--- src/rtl/cpu_frame_driver.sv ---
// cpu_frame_driver: serialises one {A,X,OP} operation onto the core's start/bit pins and captures the result and flags
// Optional feature macro CPU_FRAME_PARITY_EN: appends an odd-parity bit to the frame and adds parity_bit_o.
module cpu_frame_driver #(
    parameter int BIT_CYCLES    = 1,
    parameter int SETTLE_CYCLES = 4
) (
    input  logic       clk_i,
    input  logic       rst_i,
    input  logic       req_valid_i,
    output logic       req_ready_o,
    input  logic [7:0] req_a_i,
    input  logic [7:0] req_x_i,
    input  logic [3:0] req_op_i,
    output logic       fsm_start_o,
    output logic       fsm_bit_o,
    input  logic [7:0] core_result_i,
    input  logic [3:0] core_flags_i,
    output logic       res_valid_o,
    output logic [7:0] res_data_o,
    output logic [3:0] res_flags_o,
`ifdef CPU_FRAME_PARITY_EN
    output logic       parity_bit_o,
`endif
    output logic       busy_o
);
`ifdef CPU_FRAME_PARITY_EN
    localparam int FW = 21;
`else
    localparam int FW = 20;
`endif
    localparam logic [4:0] BIT_LAST    = 5'(FW - 1);
    localparam logic [3:0] HOLD_LAST   = 4'(BIT_CYCLES - 1);
    localparam logic [7:0] SETTLE_LAST = 8'(SETTLE_CYCLES - 1);

    typedef enum logic [2:0] {S_IDLE, S_START, S_SHIFT, S_SETTLE, S_CAPTURE} state_t;

    state_t          r_state, w_next;
    logic [FW-1:0]   r_frame, w_frame_nxt, w_frame_load;
    logic [4:0]      r_bit_cnt;
    logic [3:0]      r_hold;
    logic [7:0]      r_settle;
    logic [19:0]     w_payload;
    logic            w_accept, w_hold_end, w_last_bit;

    assign w_payload  = {req_a_i, req_x_i, req_op_i};
`ifdef CPU_FRAME_PARITY_EN
    assign w_frame_load = {w_payload, ~^w_payload};
`else
    assign w_frame_load = w_payload;
`endif
    assign w_accept   = (r_state == S_IDLE) && req_valid_i && req_ready_o;
    assign w_hold_end = (r_state == S_SHIFT) && (r_hold == HOLD_LAST);
    assign w_last_bit = (r_bit_cnt == BIT_LAST);

    // State register
    always_ff @(posedge clk_i) begin
        if (rst_i) r_state <= S_IDLE;
        else       r_state <= w_next;
    end

    // Next state and next frame contents
    always_comb begin
        w_next      = r_state;
        w_frame_nxt = w_accept ? w_frame_load : w_hold_end ? {r_frame[FW-2:0], 1'b0} : r_frame;
        case (r_state)
            S_IDLE:    w_next = w_accept ? S_START : S_IDLE;
            S_START:   w_next = S_SHIFT;
            S_SHIFT:   w_next = (w_hold_end && w_last_bit) ? S_SETTLE : S_SHIFT;
            S_SETTLE:  w_next = (r_settle == SETTLE_LAST) ? S_CAPTURE : S_SETTLE;
            S_CAPTURE: w_next = S_IDLE;
            default:   w_next = S_IDLE;
        endcase
    end

    // Datapath, counters and registered outputs derived from the upcoming state
    always_ff @(posedge clk_i) begin
        if (rst_i) begin
            r_frame     <= '0;
            r_bit_cnt   <= '0;
            r_hold      <= '0;
            r_settle    <= '0;
            req_ready_o <= 1'b1;
            busy_o      <= 1'b0;
            fsm_start_o <= 1'b0;
            fsm_bit_o   <= 1'b0;
            res_valid_o <= 1'b0;
            res_data_o  <= '0;
            res_flags_o <= '0;
`ifdef CPU_FRAME_PARITY_EN
            parity_bit_o <= 1'b0;
`endif
        end else begin
            r_frame     <= w_frame_nxt;
            r_hold      <= (r_state == S_SHIFT && !w_hold_end) ? r_hold + 4'd1 : 4'd0;
            r_bit_cnt   <= (r_state != S_SHIFT) ? 5'd0 : w_hold_end ? (w_last_bit ? 5'd0 : r_bit_cnt + 5'd1) : r_bit_cnt;
            r_settle    <= (r_state == S_SETTLE && w_next == S_SETTLE) ? r_settle + 8'd1 : 8'd0;
            req_ready_o <= (w_next == S_IDLE);
            busy_o      <= (w_next != S_IDLE);
            fsm_start_o <= (w_next == S_START);
            fsm_bit_o   <= (w_next == S_SHIFT) && w_frame_nxt[FW-1];
            res_valid_o <= (r_state == S_CAPTURE);
            if (r_state == S_CAPTURE) begin
                res_data_o  <= core_result_i;
                res_flags_o <= core_flags_i;
            end
`ifdef CPU_FRAME_PARITY_EN
            if (w_accept) parity_bit_o <= w_frame_load[0];
`endif
        end
    end
endmodule

--- config.mk ---
export PLATFORM = ihp-sg13g2
export DESIGN_NAME = cpu_frame_driver
export DESIGN_NICKNAME = d
export VERILOG_FILES = /design/src/rtl/cpu_frame_driver.sv
export SDC_FILE = /design/constraint.sdc
export NUM_CORES = 1
export LEC_CHECK = 0
export BUFFER_PORTS_ARGS = -buffer_cell sg13g2_buf_2
export CAP_MARGIN = 20
export CORE_MARGIN = 20
export CORE_UTILIZATION = 45
export CTS_BUF_LIST = sg13g2_buf_4
export DETAILED_ROUTE_END_ITERATION = 10
export PLACE_DENSITY = 0.72
export SLEW_MARGIN = 15
export SYNTH_ARGS = -nofsm -noshare
export SYNTH_HDL_FRONTEND = slang
export SYNTH_SLANG_ARGS = --single-unit
--- constraint.sdc ---
create_clock -name clk_i -period 2.55 [get_ports clk_i]
set_input_delay 0.3825 -clock clk_i [delete_from_list [all_inputs] [get_ports clk_i]]
set_output_delay 0.3825 -clock clk_i [all_outputs]
set_load 0.05 [all_outputs]
After elaboration in Yosys (flattened, before gate mapping)
Index checks and enable logic that the tools add are counted.
{ "op_classes": {"n_addsub": 3, "n_eq_ne": 10, "mux": 7, "bitwise": 2, "reduce_logical": 16} }
{ "op_table": {"columns": ["cell", "n"], "rows": [
  ["$mux W20", 2],
  ["$eq A3 B2 Y1 const B", 4],
  ["$pmux W3 S4", 1],
  ["$add A8 B1 Y8 const B", 1],
  ["$eq A8 B2 Y1 const B", 1],
  ["$logic_and A1 B1 Y1", 7],
  ["$eq A3 B1 Y1 const B", 2],
  ["$logic_not A3 Y1", 2],
  ["$reduce_or A2 Y1", 3],
  ["$add A5 B1 Y5 const B", 1],
  ["$eq A5 B5 Y1 const B", 1],
  ["$mux W5", 1],
  ["$add A4 B1 Y4 const B", 1],
  ["$logic_not A4 Y1", 1],
  ["$eq A3 B3 Y1 const B", 1],
  ["$mux W3", 1],
  ["$ne A3 B2 Y1 const B", 1],
  ["$reduce_bool A3 Y1", 1],
  ["$mux W1", 2],
  ["$not A1 Y1", 2],
  ["$reduce_bool A2 Y1", 1],
  ["$logic_not A1 Y1", 1]
]} }
{ "totals": {"reg_bits": 57, "output_inout_bits": 17, "wordCells": 51} }

Depth between registers and ports, before layout
Gate-level depths: netlist of the first run.
{ "depth": {"ltp_word": 9, "mapped_depth": 6, "mapped_depth_nobuf": 4} }

Least setup slack after synthesis of the first run
No wires, ideal clock.
{ "synth_timing": {"path_kind": "flip-flop to flip-flop", "from": "register r_state[1]", "to": "register r_bit_cnt[1]", "arrival_time_ps": 884, "required_time_ps": 2424, "setup_slack_ps": 1540, "stages_incl_launch_ff": 7, "n_path_buf": 2, "cell_sequence": "dfrbpq_1 nor2b_1 and3_1 buf_8 buf_16 nand3b_1 a21oi_1"} }
{ "synth_between": {"elab_chain_len": 2, "elab_cells_between_ends": 4, "classes_between": "eq/ne: 2; reduce/logical: 2"} }
{ "synth_rtl": {"columns": ["element", "line", "text"], "rows": [
  ["start, declared", "37", "state_t r_state, w_next;"],
  ["start signal, assigned", "58", "else r_state <= w_next;"],
  ["$ne A3 B2 Y1 / $eq A3 B2 Y1 (equally long branches)", "95, 52", null],
  ["$reduce_or A2 Y1 (no line) / $logic_and A1 B1 Y1 (equally long branches)", null, null],
  ["end signal, assigned", "95", "r_bit_cnt <= (r_state != S_SHIFT) ? 5'd0 : w_hold_end ? (w_last_bit ? 5'd0 : r_bit_cnt + 5'd1) : r_bit_cnt;"],
  ["end, declared", "39", "logic [4:0] r_bit_cnt;"]
]} }
Several ways; a longest one is shown, not always the timed one.
A chain may end at the register's enable or synchronous reset.

Final worst setup path of the first run
{ "layout_timing": {"from": "register r_hold[0]", "to": "register r_frame[13]"} }
{ "layout_between": {"elab_chain_len": 3} }
{ "layout_rtl": {"columns": ["element", "line", "text"], "rows": [
  ["start, declared", "40", "logic [3:0] r_hold;"],
  ["start signal, assigned", "94", "r_hold <= (r_state == S_SHIFT && !w_hold_end) ? r_hold + 4'd1 : 4'd0;"],
  ["$logic_not A4 Y1", "52", "assign w_hold_end = (r_state == S_SHIFT) && (r_hold == HOLD_LAST);"],
  ["$logic_and A1 B1 Y1", "52", null],
  ["$reduce_bool A2 Y1 (no line)", null, null],
  ["end signal, assigned", "93", "r_frame <= w_frame_nxt;"],
  ["end, declared", "38", "logic [FW-1:0] r_frame, w_frame_nxt, w_frame_load;"]
]} }
No other way between the ends.

==> results of run 1 <==
state kept, by name, summed over array words and instances (netlist names), 3 cells and up:
register / flops
r_bit_cnt: 5
r_frame: 20
r_hold: 4
r_settle: 8
r_state: 3
res_data_o: 8
res_flags_o: 4
path summary, 6_finish.rpt:
| check | startpoint | to | slack, ns |
|---|---|---|---|
| min reg2reg | res_flags_o[2] | res_flags_o[2] | 0.30 |
| max | r_hold[0] | r_frame[13] | 1.11 |
| max reg2reg | r_hold[0] | r_frame[13] | 1.11 |
| min | core_result_i[1] | res_data_o[1] | 0.27 |
worst register-to-register path, delay by kind of cell, from the launching register on:
| kind | cells | stage delay [ns] |
|---|---|---|
| AND/OR/NAND/NOR | 2 | 0.53 |
| buffers and inverters | 2 | 0.38 |
| flip-flops | 1 | 0.23 |
| AO/OA/AOI/OAI | 2 | 0.17 |
cell type report:
type                    instances  area, um2  area share (%)
flip-flops and latches         57       2790            47.9
multi-input cells             179       1710            29.3
repair buffers                 70        601            10.3
tie cells                      57        414            7.10
clock buffers                  17        247            4.23
clock inverters                 7       38.1           0.654
inverters                       5       27.2           0.467
power by group through the flow:
stage	Clock, uW	Sequential [uW]	Combinational [uW]
detailed placement	0	1280	124
floorplan	0	1290	86.9
global placement	0	1280	122
global route	515	1270	140
finish	462	1270	125
CTS	474	1270	125
metal layers:
layer   GRT usage, %  wire length [um]  vias to the layer above
Metal1             -                 -                     1169
Metal2          15.5              4470                      934
Metal3          8.83              3540                       36
Metal4        0.0929               257                        0
Metal5             0                 0                        -
Yosys cell counts (2+ instances only):
master,instances
and2_1,2
nor4_1,3
nand3_1,24
a22oi_1,19
xor2_1,7
a21oi_1,40
a21o_1,2
inv_1,5
nor2b_1,2
nor2_1,18
buf_2,3
dfrbpq_1,57
nand4_1,6
xnor2_1,4
nand2_1,32
or4_1,2
buf_8,2
and4_1,4
buf_1,12
o21ai_1,5
nor3_1,2
per-stage QoR:
stage               instances  area (um2)
floorplan                 317        5170
global placement          368        5540
detailed placement        368        5540
CTS                       392        5830
global route              392        5830
finish                    392        5830
cells by family after synthesis:
| family | count (synthesis) | synth area share, % |
|---|---|---|
| other | 1 | 0.153 |
| buffers and inverters | 24 | 5.22 |
| DFF | 57 | 58.7 |
| AOI/OAI and AO/OA | 67 | 13.7 |
| and+or+nand+nor | 101 | 18.8 |
| xor gates and xnor gates | 11 | 3.36 |
==> out/metrics.cfg, run 1 <==
[outcome]
outcome=finished, violations left
violations=max-fanout violations

[setup_path]
criticalPathCategory=reg -> reg
crit_top_cell=buf_1
worstRegToRegCells=6
worstPathArrival_ns=1.60
startpoint_type=flop
worst_path_largest_cell_delay_ns=0.29
critPathBufInv=2
crit_required_ns=2.70
cp_cell_sequence=nor4_2 > and3_1 > buf_1 > buf_1 > a22oi_1 > a21oi_1
slowest_stage=nor4_2
crit_family=simple AND/OR/NAND/NOR gates
cp-end-kind=flop
worst-path-stages=6
path_max_fanout=8

[clocking]
cts_tree=done
cts_hold_buf=0
postCtsResizedCells=0
post-cts-setup-buffer-count=0
cts_inserted_buffers=17
cts_max_path_buffers=2
cts_root_buffer=buf_4
insertion_delay_ns=0.28
clk_pin_slew_ns=0.04
h-tree-depth=4
clock-sinks=57

[pwr]
p_seq_share_pct=68.3
p_leak_uw=0.288
finalPower_uw=1850
switching_share_pct=16.4
p_int_uw=1550
p_switching_uw=304
p_per_area_nw_per_um2=318
p_comb_share_pct=6.8
ir_worst_vdd_mv=3.25
clock_power_share_pct=24.9

[placed_design]
detailed_place_hpwl_um=6470
gp_congestion=0.534
post-place-ws_ns=1.16
portBuffers=51

[logic_synthesis]
synth.ff_latch_count=57
syn_avg_cell_area_um2=18.2
synth_top_area_share_pct=58.7
yosysWarnings=1
synth.area.top_cells=dfrbpq_1 (59%), a21oi_1 (7.6%), nand2_1 (4.9%)
synth_cell_types=31
netlist_instances=261
synth_area_leader_cell=dfrbpq_1
yosysSeqAreaShare_pct=58.7
synthesis.area_um2=4760
synthFlopType=dfrbpq_1

[floorplan]
die_y_um=143
tap_cells=0
core_um2=10000
dieArea_um2=20400
fp.dieW_um=143
fp-row-count=26
io_pins=52
start_util_pct=47.4

[route]
post_drt_wl_per_cell_um=21.1
ant_nets=0
vias=2139
viasPerCell=5.46
drt-initial-drc-count=199
wl_um=8270
drt-pass1-iter-count=4
drcViolationCount=0

[global_routing]
overflow=0
grt_max_degree=17
antenna_found_initial=0
grt_pass1_vias=2189
grt_pass1_wl_um=13000
grt_usage_pct=5.91

[layout]
utilization_pct=58.0
fill_cells=544
final_cell_mix=dfrbpq_1 (57), tiehi (57), buf_2 (51)
nets=422
drive_above_1_share_pct=18.1
diodes=0
syn_to_final_growth_pct=22.5

[sta]
max_slew.worst_pin.slew_ns=0.425
setup_tns_ns=0
max_freq_mhz=692
period_share_pct=56.7
finClkSkew_ns=0.00615
fin_ws_ns=1.11
relSlewSlack_pct=83.1
maxSlewViolCount=0
rsz0062_at_grt=false
drv_fanout=1
hold_violations=0
finalSetupViolations=0
period_minus_slack_ns=1.44
holdWs_ns=0.274

[hold_path]
hold_path_class=in -> reg
min_path_cells=3

[flow_run]
drv_cap=0

Note: power is estimated with default switching activity, not from simulation.
==> run 2: changes to the inputs <==
--- a/config.mk
+++ b/config.mk
@@ -5,13 +5,14 @@
 export SDC_FILE = /design/constraint.sdc
 export NUM_CORES = 1
 export LEC_CHECK = 0
+export ABC_AREA = 1
 export BUFFER_PORTS_ARGS = -buffer_cell sg13g2_buf_2
 export CAP_MARGIN = 20
 export CORE_MARGIN = 20
 export CORE_UTILIZATION = 45
 export CTS_BUF_LIST = sg13g2_buf_4
 export DETAILED_ROUTE_END_ITERATION = 10
-export PLACE_DENSITY = 0.72
+export PLACE_DENSITY = 0.75
 export SLEW_MARGIN = 15
 export SYNTH_ARGS = -nofsm -noshare
 export SYNTH_HDL_FRONTEND = slang
==> constraint.sdc (replaced) <==
create_clock -name clk_i -period 1.3 [get_ports clk_i]
set_input_delay 0.195 -clock clk_i [delete_from_list [all_inputs] [get_ports clk_i]]
set_output_delay 0.195 -clock clk_i [all_outputs]
set_load 0.05 [all_outputs]
==> out/metrics.cfg, run 2 <==
[floorplan]
tap_cells=0  ; unchanged
io_pins=52  ; unchanged
die_y_um=141  ; was 143 um
fp.dieW_um=141  ; was 143 um
dieArea_um2=19800  ; was 20400 um2
core_um2=9480  ; was 10000 um2
fp-row-count=25  ; was 26
start_util_pct=48.3  ; was 47.4%

[setup_path]
r2r-end=r_frame[11]  ; was r_frame[13]
slowest_stage=dfrbpq_1  ; was nor4_2
startpoint_type=flop  ; unchanged
cp_cell_sequence=nor2_1 > nand2_1 > nor2_2 > buf_1 > buf_2 > a22oi_1 > a21oi_1  ; was nor4_2 > and3_1 > buf_1 > buf_1 > a22oi_1 > a21oi_1
timing.rr.start=r_state[2]  ; was r_hold[0]
crit_required_ns=1.44  ; was 2.70 ns
cp-end-kind=flop  ; unchanged
worstPathArrival_ns=1.29  ; was 1.60 ns
path_max_fanout=8  ; unchanged
worst_path_largest_cell_delay_ns=0.22  ; was 0.29 ns
crit_path_end=r_frame[11]  ; was r_frame[13]
reg2reg_slack_ns=0.15  ; was 1.11 ns
crit_path_start=r_state[2]  ; was r_hold[0]
criticalPathCategory=reg -> reg  ; unchanged
worstRegToRegCells=7  ; was 6

[clocking]
postCtsResizedCells=0  ; unchanged
post-cts-setup-buffer-count=0  ; unchanged
cts_root_buffer=buf_4  ; unchanged
clk_pin_slew_ns=0.04  ; about the same
cts_max_path_buffers=2  ; unchanged
insertion_delay_ns=0.27  ; was 0.28 ns
cts_inserted_buffers=17  ; unchanged
cts_hold_buf=0  ; unchanged
cts_tree=done  ; unchanged
h-tree-depth=4  ; unchanged
clock-sinks=57  ; unchanged

[flow_run]
drv_cap=0  ; unchanged

[global_routing]
grt_max_degree=17  ; unchanged
antenna_found_initial=0  ; unchanged
overflow=0  ; unchanged
grt_pass1_vias=2102  ; was 2189
grt_usage_pct=5.61  ; was 5.91%
grt_pass1_wl_um=12300  ; was 13000 um

[pwr]
p_comb_share_pct=7.4  ; was 6.8%
ir_worst_vdd_mv=9.01  ; was 3.25 mV
p_seq_share_pct=68.1  ; was 68.3%
p_int_uw=3060  ; was 1550 uW
p_leak_uw=0.252  ; was 0.288 uW
clock_power_share_pct=24.5  ; was 24.9%
p_switching_uw=608  ; was 304 uW
switching_share_pct=16.6  ; was 16.4%
p_per_area_nw_per_um2=636  ; was 318 nW/um2

[layout]
regMostFlops=r_frame  ; unchanged
final_area_um2=5770  ; was 5830 um2
fill_cells=522  ; was 544
largestRegisters=r_frame x20, r_settle x8, res_data_o x8  ; unchanged
final_cell_mix=dfrbpq_1 (57), tiehi (57), buf_2 (53)  ; was dfrbpq_1 (57), tiehi (57), buf_2 (51)
final-seq-area_um2=2790  ; unchanged
nets=441  ; was 422
multi_input_area_um2=1530  ; was 1710 um2
largest_reg_flops=20  ; unchanged
syn_to_final_growth_pct=26.0  ; was 22.5%
diodes=0  ; unchanged
drive_above_1_share_pct=18.2  ; was 18.1%

[logic_synthesis]
syn_avg_cell_area_um2=16.7  ; was 18.2 um2
yosysMostFrequentCell=dfrbpq_1  ; unchanged
yosysSeqAreaShare_pct=61.0  ; was 58.7%
synth.ff_latch_count=57  ; unchanged
netlist_instances=274  ; was 261
synthFlopType=dfrbpq_1  ; unchanged
ys_top_cells_by_count=dfrbpq_1 (57), nand2_1 (43), a21oi_1 (36)  ; was dfrbpq_1 (57), a21oi_1 (40), nand2_1 (32)
synth_cell_types=22  ; was 31
synth_top_area_share_pct=61.0  ; was 58.7%
synthesis.area_um2=4580  ; was 4760 um2
yosysWarnings=1  ; unchanged
synth_area_leader_cell=dfrbpq_1  ; unchanged
synth.area.top_cells=dfrbpq_1 (61%), a21oi_1 (7.1%), nand2_1 (6.8%)  ; was dfrbpq_1 (59%), a21oi_1 (7.6%), nand2_1 (4.9%)

[route]
drcViolationCount=0  ; unchanged
vias=2046  ; was 2139
post_drt_wl_per_cell_um=18.7  ; was 21.1 um
wl_metal2_um=4480  ; was 4470 um
ant_nets=0  ; unchanged
drt-initial-drc-count=92  ; was 199
wl_metal4_um=79  ; was 257 um
drt-pass1-iter-count=4  ; unchanged
wl_metal3_um=3150  ; was 3540 um
topRoutingLayerUsed=Metal4  ; unchanged
viasPerCell=4.98  ; was 5.46
wl_um=7700  ; was 8270 um

[sta]
rsz0062_at_grt=false  ; unchanged
maxSlewViolCount=0  ; unchanged
finalSetupViolations=0  ; unchanged
finClkSkew_ns=0.00475  ; was 0.00615 ns
max_freq_mhz=868  ; was 692 MHz
holdWs_ns=0.0871  ; was 0.274 ns
drv_fanout=1  ; unchanged
hold_violations=0  ; unchanged
setup_tns_ns=0  ; unchanged
period_share_pct=88.6  ; was 56.7%
period_minus_slack_ns=1.15  ; was 1.44 ns
max_slew.worst_pin.slew_ns=0.308  ; was 0.425 ns
relSlewSlack_pct=87.7  ; was 83.1%

[outcome]
outcome=finished, violations left  ; unchanged
violations=max-fanout violations  ; unchanged

[placed_design]
portBuffers=51  ; unchanged
place_area_um2=5480  ; was 5540 um2
detailed_place_hpwl_um=6190  ; was 6470 um
gp_congestion=0.510  ; was 0.534

[hold_path]
hold_path_class=in -> reg  ; unchanged

run 2: cell count changes in the layout (fill, tap and decap cells not counted), moves of 5 or more:
| cell | before | now |
|---|---|---|
| nor2_1 | 18 | 34 |
| nand2_1 | 32 | 43 |
| o21ai_1 | 5 | 13 |
| nand4_1 | 6 | 1 |
| nor3_1 | 2 | 11 |
| nand3_1 | 24 | 4 |
| xor2_1 | 7 | 2 |
| inv_1 | 12 | 36 |
run 2: cell type report:
cell class | count | area share [%]
repair buffers | 68 | 10.2
inverters | 29 | 2.74
tie cells | 57 | 7.17
clock inverters | 7 | 0.661
flip-flops and latches | 57 | 48.4
clock buffers | 17 | 4.28
multi-input cells | 176 | 26.5
run 2: critical path: cells and delay by family (launching register included):
| kind | cells | cell delay (ns) |
|---|---|---|
| compound gates | 2 | 0.18 |
| flops | 1 | 0.22 |
| simple gates | 3 | 0.30 |
| buf+inv | 2 | 0.33 |
run 2: worst min path at each step:
stage | slack, ns | end | from | depth (start not counted)
after floorplan | 0.26 | r_hold[0] | r_hold[0] | 1
after global placement | 0.27 | r_hold[0] | r_hold[0] | 1
after detailed placement | 0.28 | r_hold[0] | r_hold[0] | 1
after CTS | 0.08 | busy_o | rst_i | 2
after global routing | 0.07 | busy_o | rst_i | 2
final | 0.09 | busy_o | rst_i | 2
run 2: logic make-up (layout without fill, tap and decap cells):
group	count (synthesis)	in the layout	share of synthesized area [%]
AOI/OAI and AO/OA	68	68	14.2
and+or+nand+nor	105	105	18.2
other	1	57	0.159
DFF	57	57	61.0
buffers and inverters	40	121	5.43
xor gates and xnor gates	3	3	0.951
run 2: power groups by stage:
stage / logic (uW) / registers (uW) / clock network (uW)
floorplan: 158 / 2540 / 0
global placement: 264 / 2520 / 0
detailed placement: 268 / 2520 / 0
CTS: 270 / 2500 / 931
global route: 305 / 2500 / 996
finish: 270 / 2500 / 898
run 2: metal layers:
metal   vias up  GRT usage, %
Metal5        -             0
Metal4        0             0
Metal3       15          8.67
Metal2      868          14.5
Metal1     1163             -
run 2: per-stage QoR:
stage	power (uW)	utilization (%)	instances	setup slack, ns
after floorplan	2700	-	330	0.284
after global placement	2790	57.8	387	0.168
after detailed placement	2790	57.8	387	0.147
after CTS	3700	60.8	411	0.135
after global routing	3800	60.8	411	0.0466
final	3670	60.8	411	0.148
==> run 3: changes to the inputs <==
--- a/config.mk
+++ b/config.mk
@@ -13,6 +13,7 @@
 export CTS_BUF_LIST = sg13g2_buf_4
 export DETAILED_ROUTE_END_ITERATION = 10
 export PLACE_DENSITY = 0.75
+export RECOVER_POWER = 25
 export SLEW_MARGIN = 15
 export SYNTH_ARGS = -nofsm -noshare
 export SYNTH_HDL_FRONTEND = slang
==> constraint.sdc (replaced) <==
create_clock -name clk_i -period 1 [get_ports clk_i]
set_input_delay 0.15 -clock clk_i [delete_from_list [all_inputs] [get_ports clk_i]]
set_output_delay 0.15 -clock clk_i [all_outputs]
set_load 0.05 [all_outputs]
==> out/metrics.cfg, run 3 (synthesis results as in run 2) <==
[outcome]
outcome=finished, violations left  ; unchanged
violations=max-fanout violations  ; unchanged

[floorplan]
dieArea_um2=19800  ; unchanged
fp-row-count=25  ; unchanged
fp.dieW_um=141  ; unchanged
die_y_um=141  ; unchanged
start_util_pct=48.3  ; unchanged
io_pins=52  ; unchanged
core_um2=9480  ; unchanged
tap_cells=0  ; unchanged

[clocking]
cts_root_buffer=buf_4  ; unchanged
cts_inserted_buffers=17  ; unchanged
cts_hold_buf=0  ; unchanged
clock-sinks=57  ; unchanged
h-tree-depth=4  ; unchanged
clk_pin_slew_ns=0.04  ; about the same
insertion_delay_ns=0.28  ; was 0.27 ns
cts_tree=done  ; unchanged
cts_max_path_buffers=2  ; unchanged

[setup_path]
worstPathArrival_ns=1.12  ; was 1.29 ns
path_max_fanout=6  ; was 8
startpoint_type=flop  ; unchanged
criticalPathCategory=reg -> reg  ; unchanged
crit_required_ns=1.16  ; was 1.44 ns
cp-end-kind=flop  ; unchanged

[placed_design]
portBuffers=51  ; unchanged
gp_congestion=0.510  ; about the same
detailed_place_hpwl_um=6080  ; was 6190 um

[layout]
fill_cells=520  ; was 522
layout_commonest_cell=buf_2
diodes=0  ; unchanged
largest_reg_flops=20  ; unchanged
multi_input_area_um2=1580  ; was 1530 um2
regMostFlops=r_frame  ; unchanged
final-seq-area_um2=2800  ; was 2790 um2
syn_to_final_growth_pct=34.1  ; was 26.0%
final_cell_mix=buf_2 (60), tiehi (57), dfrbpq_1 (51)  ; was dfrbpq_1 (57), tiehi (57), buf_2 (53)
utilization_pct=64.7  ; was 60.8%
largestRegisters=r_frame x20, r_settle x8, res_data_o x8  ; unchanged
nets=461  ; was 441
drive_above_1_share_pct=24.8  ; was 18.2%

[sta]
maxSlewViolCount=0  ; unchanged
drv_fanout=1  ; unchanged
max_freq_mhz=1030  ; was 868 MHz
finClkSkew_ns=0.00846  ; was 0.00475 ns
max_slew.worst_pin.slew_ns=0.169  ; was 0.308 ns
rsz0062_at_grt=true  ; was false
finalSetupViolations=0  ; unchanged
setup_tns_ns=0  ; unchanged
holdWs_ns=0.0682  ; was 0.0871 ns
relSlewSlack_pct=93.3  ; was 87.7%
period_minus_slack_ns=0.968  ; was 1.15 ns
hold_violations=0  ; unchanged
period_share_pct=96.8  ; was 88.6%

[route]
ant_nets=0  ; unchanged
post_drt_wl_per_cell_um=18.5  ; was 18.7 um
wl_um=8110  ; was 7700 um
vias=2145  ; was 2046
drt-initial-drc-count=74  ; was 92
drt-pass1-iter-count=4  ; unchanged
drcViolationCount=0  ; unchanged
viasPerCell=4.89  ; was 4.98

[global_routing]
grt_max_degree=17  ; unchanged
busiest_layer=Metal2  ; unchanged
grt_use_metal4_pct=0  ; unchanged
grtUsagemetal2_pct=15.0  ; was 14.5%
grt_pass1_wl_um=13100  ; was 12300 um
antenna_found_initial=0  ; unchanged
gr-usage-metal3_pct=9.41  ; was 8.67%
grt_pass1_vias=2316  ; was 2102
grt_usage_pct=5.94  ; was 5.61%
overflow=0  ; unchanged

[pwr]
p_leak_uw=0.234  ; was 0.252 uW
p_seq_share_pct=65.8  ; was 68.1%
p_per_area_nw_per_um2=805  ; was 636 nW/um2
p_comb_share_pct=9.1  ; was 7.4%
p_switching_uw=861  ; was 608 uW
switching_share_pct=17.4  ; was 16.6%
p_int_uw=4080  ; was 3060 uW
ir_worst_vdd_mv=6.03  ; was 9.01 mV
clock_power_share_pct=25.1  ; was 24.5%

[flow_run]
drv_cap=0  ; unchanged

[hold_path]
hold_path_class=in -> reg  ; unchanged

-- run 3: changes by cell type in the layout (fill, tap and decap cells not counted), sizes merged --
cell  change
buf      +20
inv       +8
-- run 3: final cells by class --
type / count / share of cell area (%)
Timing Repair Buffer: 88 / 13.9
Tie cell: 57 / 6.74
Sequential cell: 57 / 45.7
Clock inverter: 15 / 1.33
Multi-Input combinational cell: 176 / 25.8
Inverter: 29 / 2.60
Clock buffer: 17 / 4.02
-- run 3: worst max-delay path: stages, from the launching register on --
cell	delay [ns]
dfrbpq_2	0.20
nor2_2	0.07
inv_2	0.04
nor3_2	0.16
buf_4	0.17
buf_8	0.08
a22oi_1	0.07
a21oi_2	0.07
-- run 3: final timing paths --
| kind | startpoint | end | slack [ns] | depth (start not counted) |
|---|---|---|---|---|
| setup / recovery | r_state[1] | r_frame[5] | 0.03 | 7 |
| hold reg to reg | r_hold[0] | r_hold[0] | 0.27 | 1 |
| hold / removal | core_flags_i[1] | res_flags_o[1] | 0.07 | 3 |
| setup reg to reg | r_state[1] | r_frame[5] | 0.03 | 7 |
-- run 3: through the flow --
step	std cells	area [um2]	total power (uW)	setup WS [ns]
2_1_floorplan	330	4990	3510	0.0662
3_5_place_dp	400	5630	3670	-0.0542
3_3_place_gp	400	5630	3670	0.0176
5_1_grt	439	6140	5140	-0.0453
6_report	439	6140	4940	0.0324
4_1_cts	435	6010	4930	0.00282
-- run 3: metal layers --
layer / routed length [um] / share of wire (%)
Metal2: 4860 / 60
Metal3: 3200 / 39
Metal4: 52 / 0.64
Metal5: 0 / 0
-- run 3: timing repair --
action                                 CTS  global route
setup endpoints to repair               21            37
pin swaps                                3             5
setup buffers                            4             4
resized for setup                        7            21
endpoints found under the hold margin    0             0
cloned                                   0             0
-- run 3: power by group through the flow --
| stage | clock network, uW | registers (uW) | logic, uW |
|---|---|---|---|
| global placement | 0 | 3280 | 383 |
| global route | 1380 | 3250 | 499 |
| floorplan | 0 | 3310 | 205 |
| detailed placement | 0 | 3290 | 386 |
| finish | 1240 | 3250 | 449 |
| CTS | 1270 | 3250 | 405 |
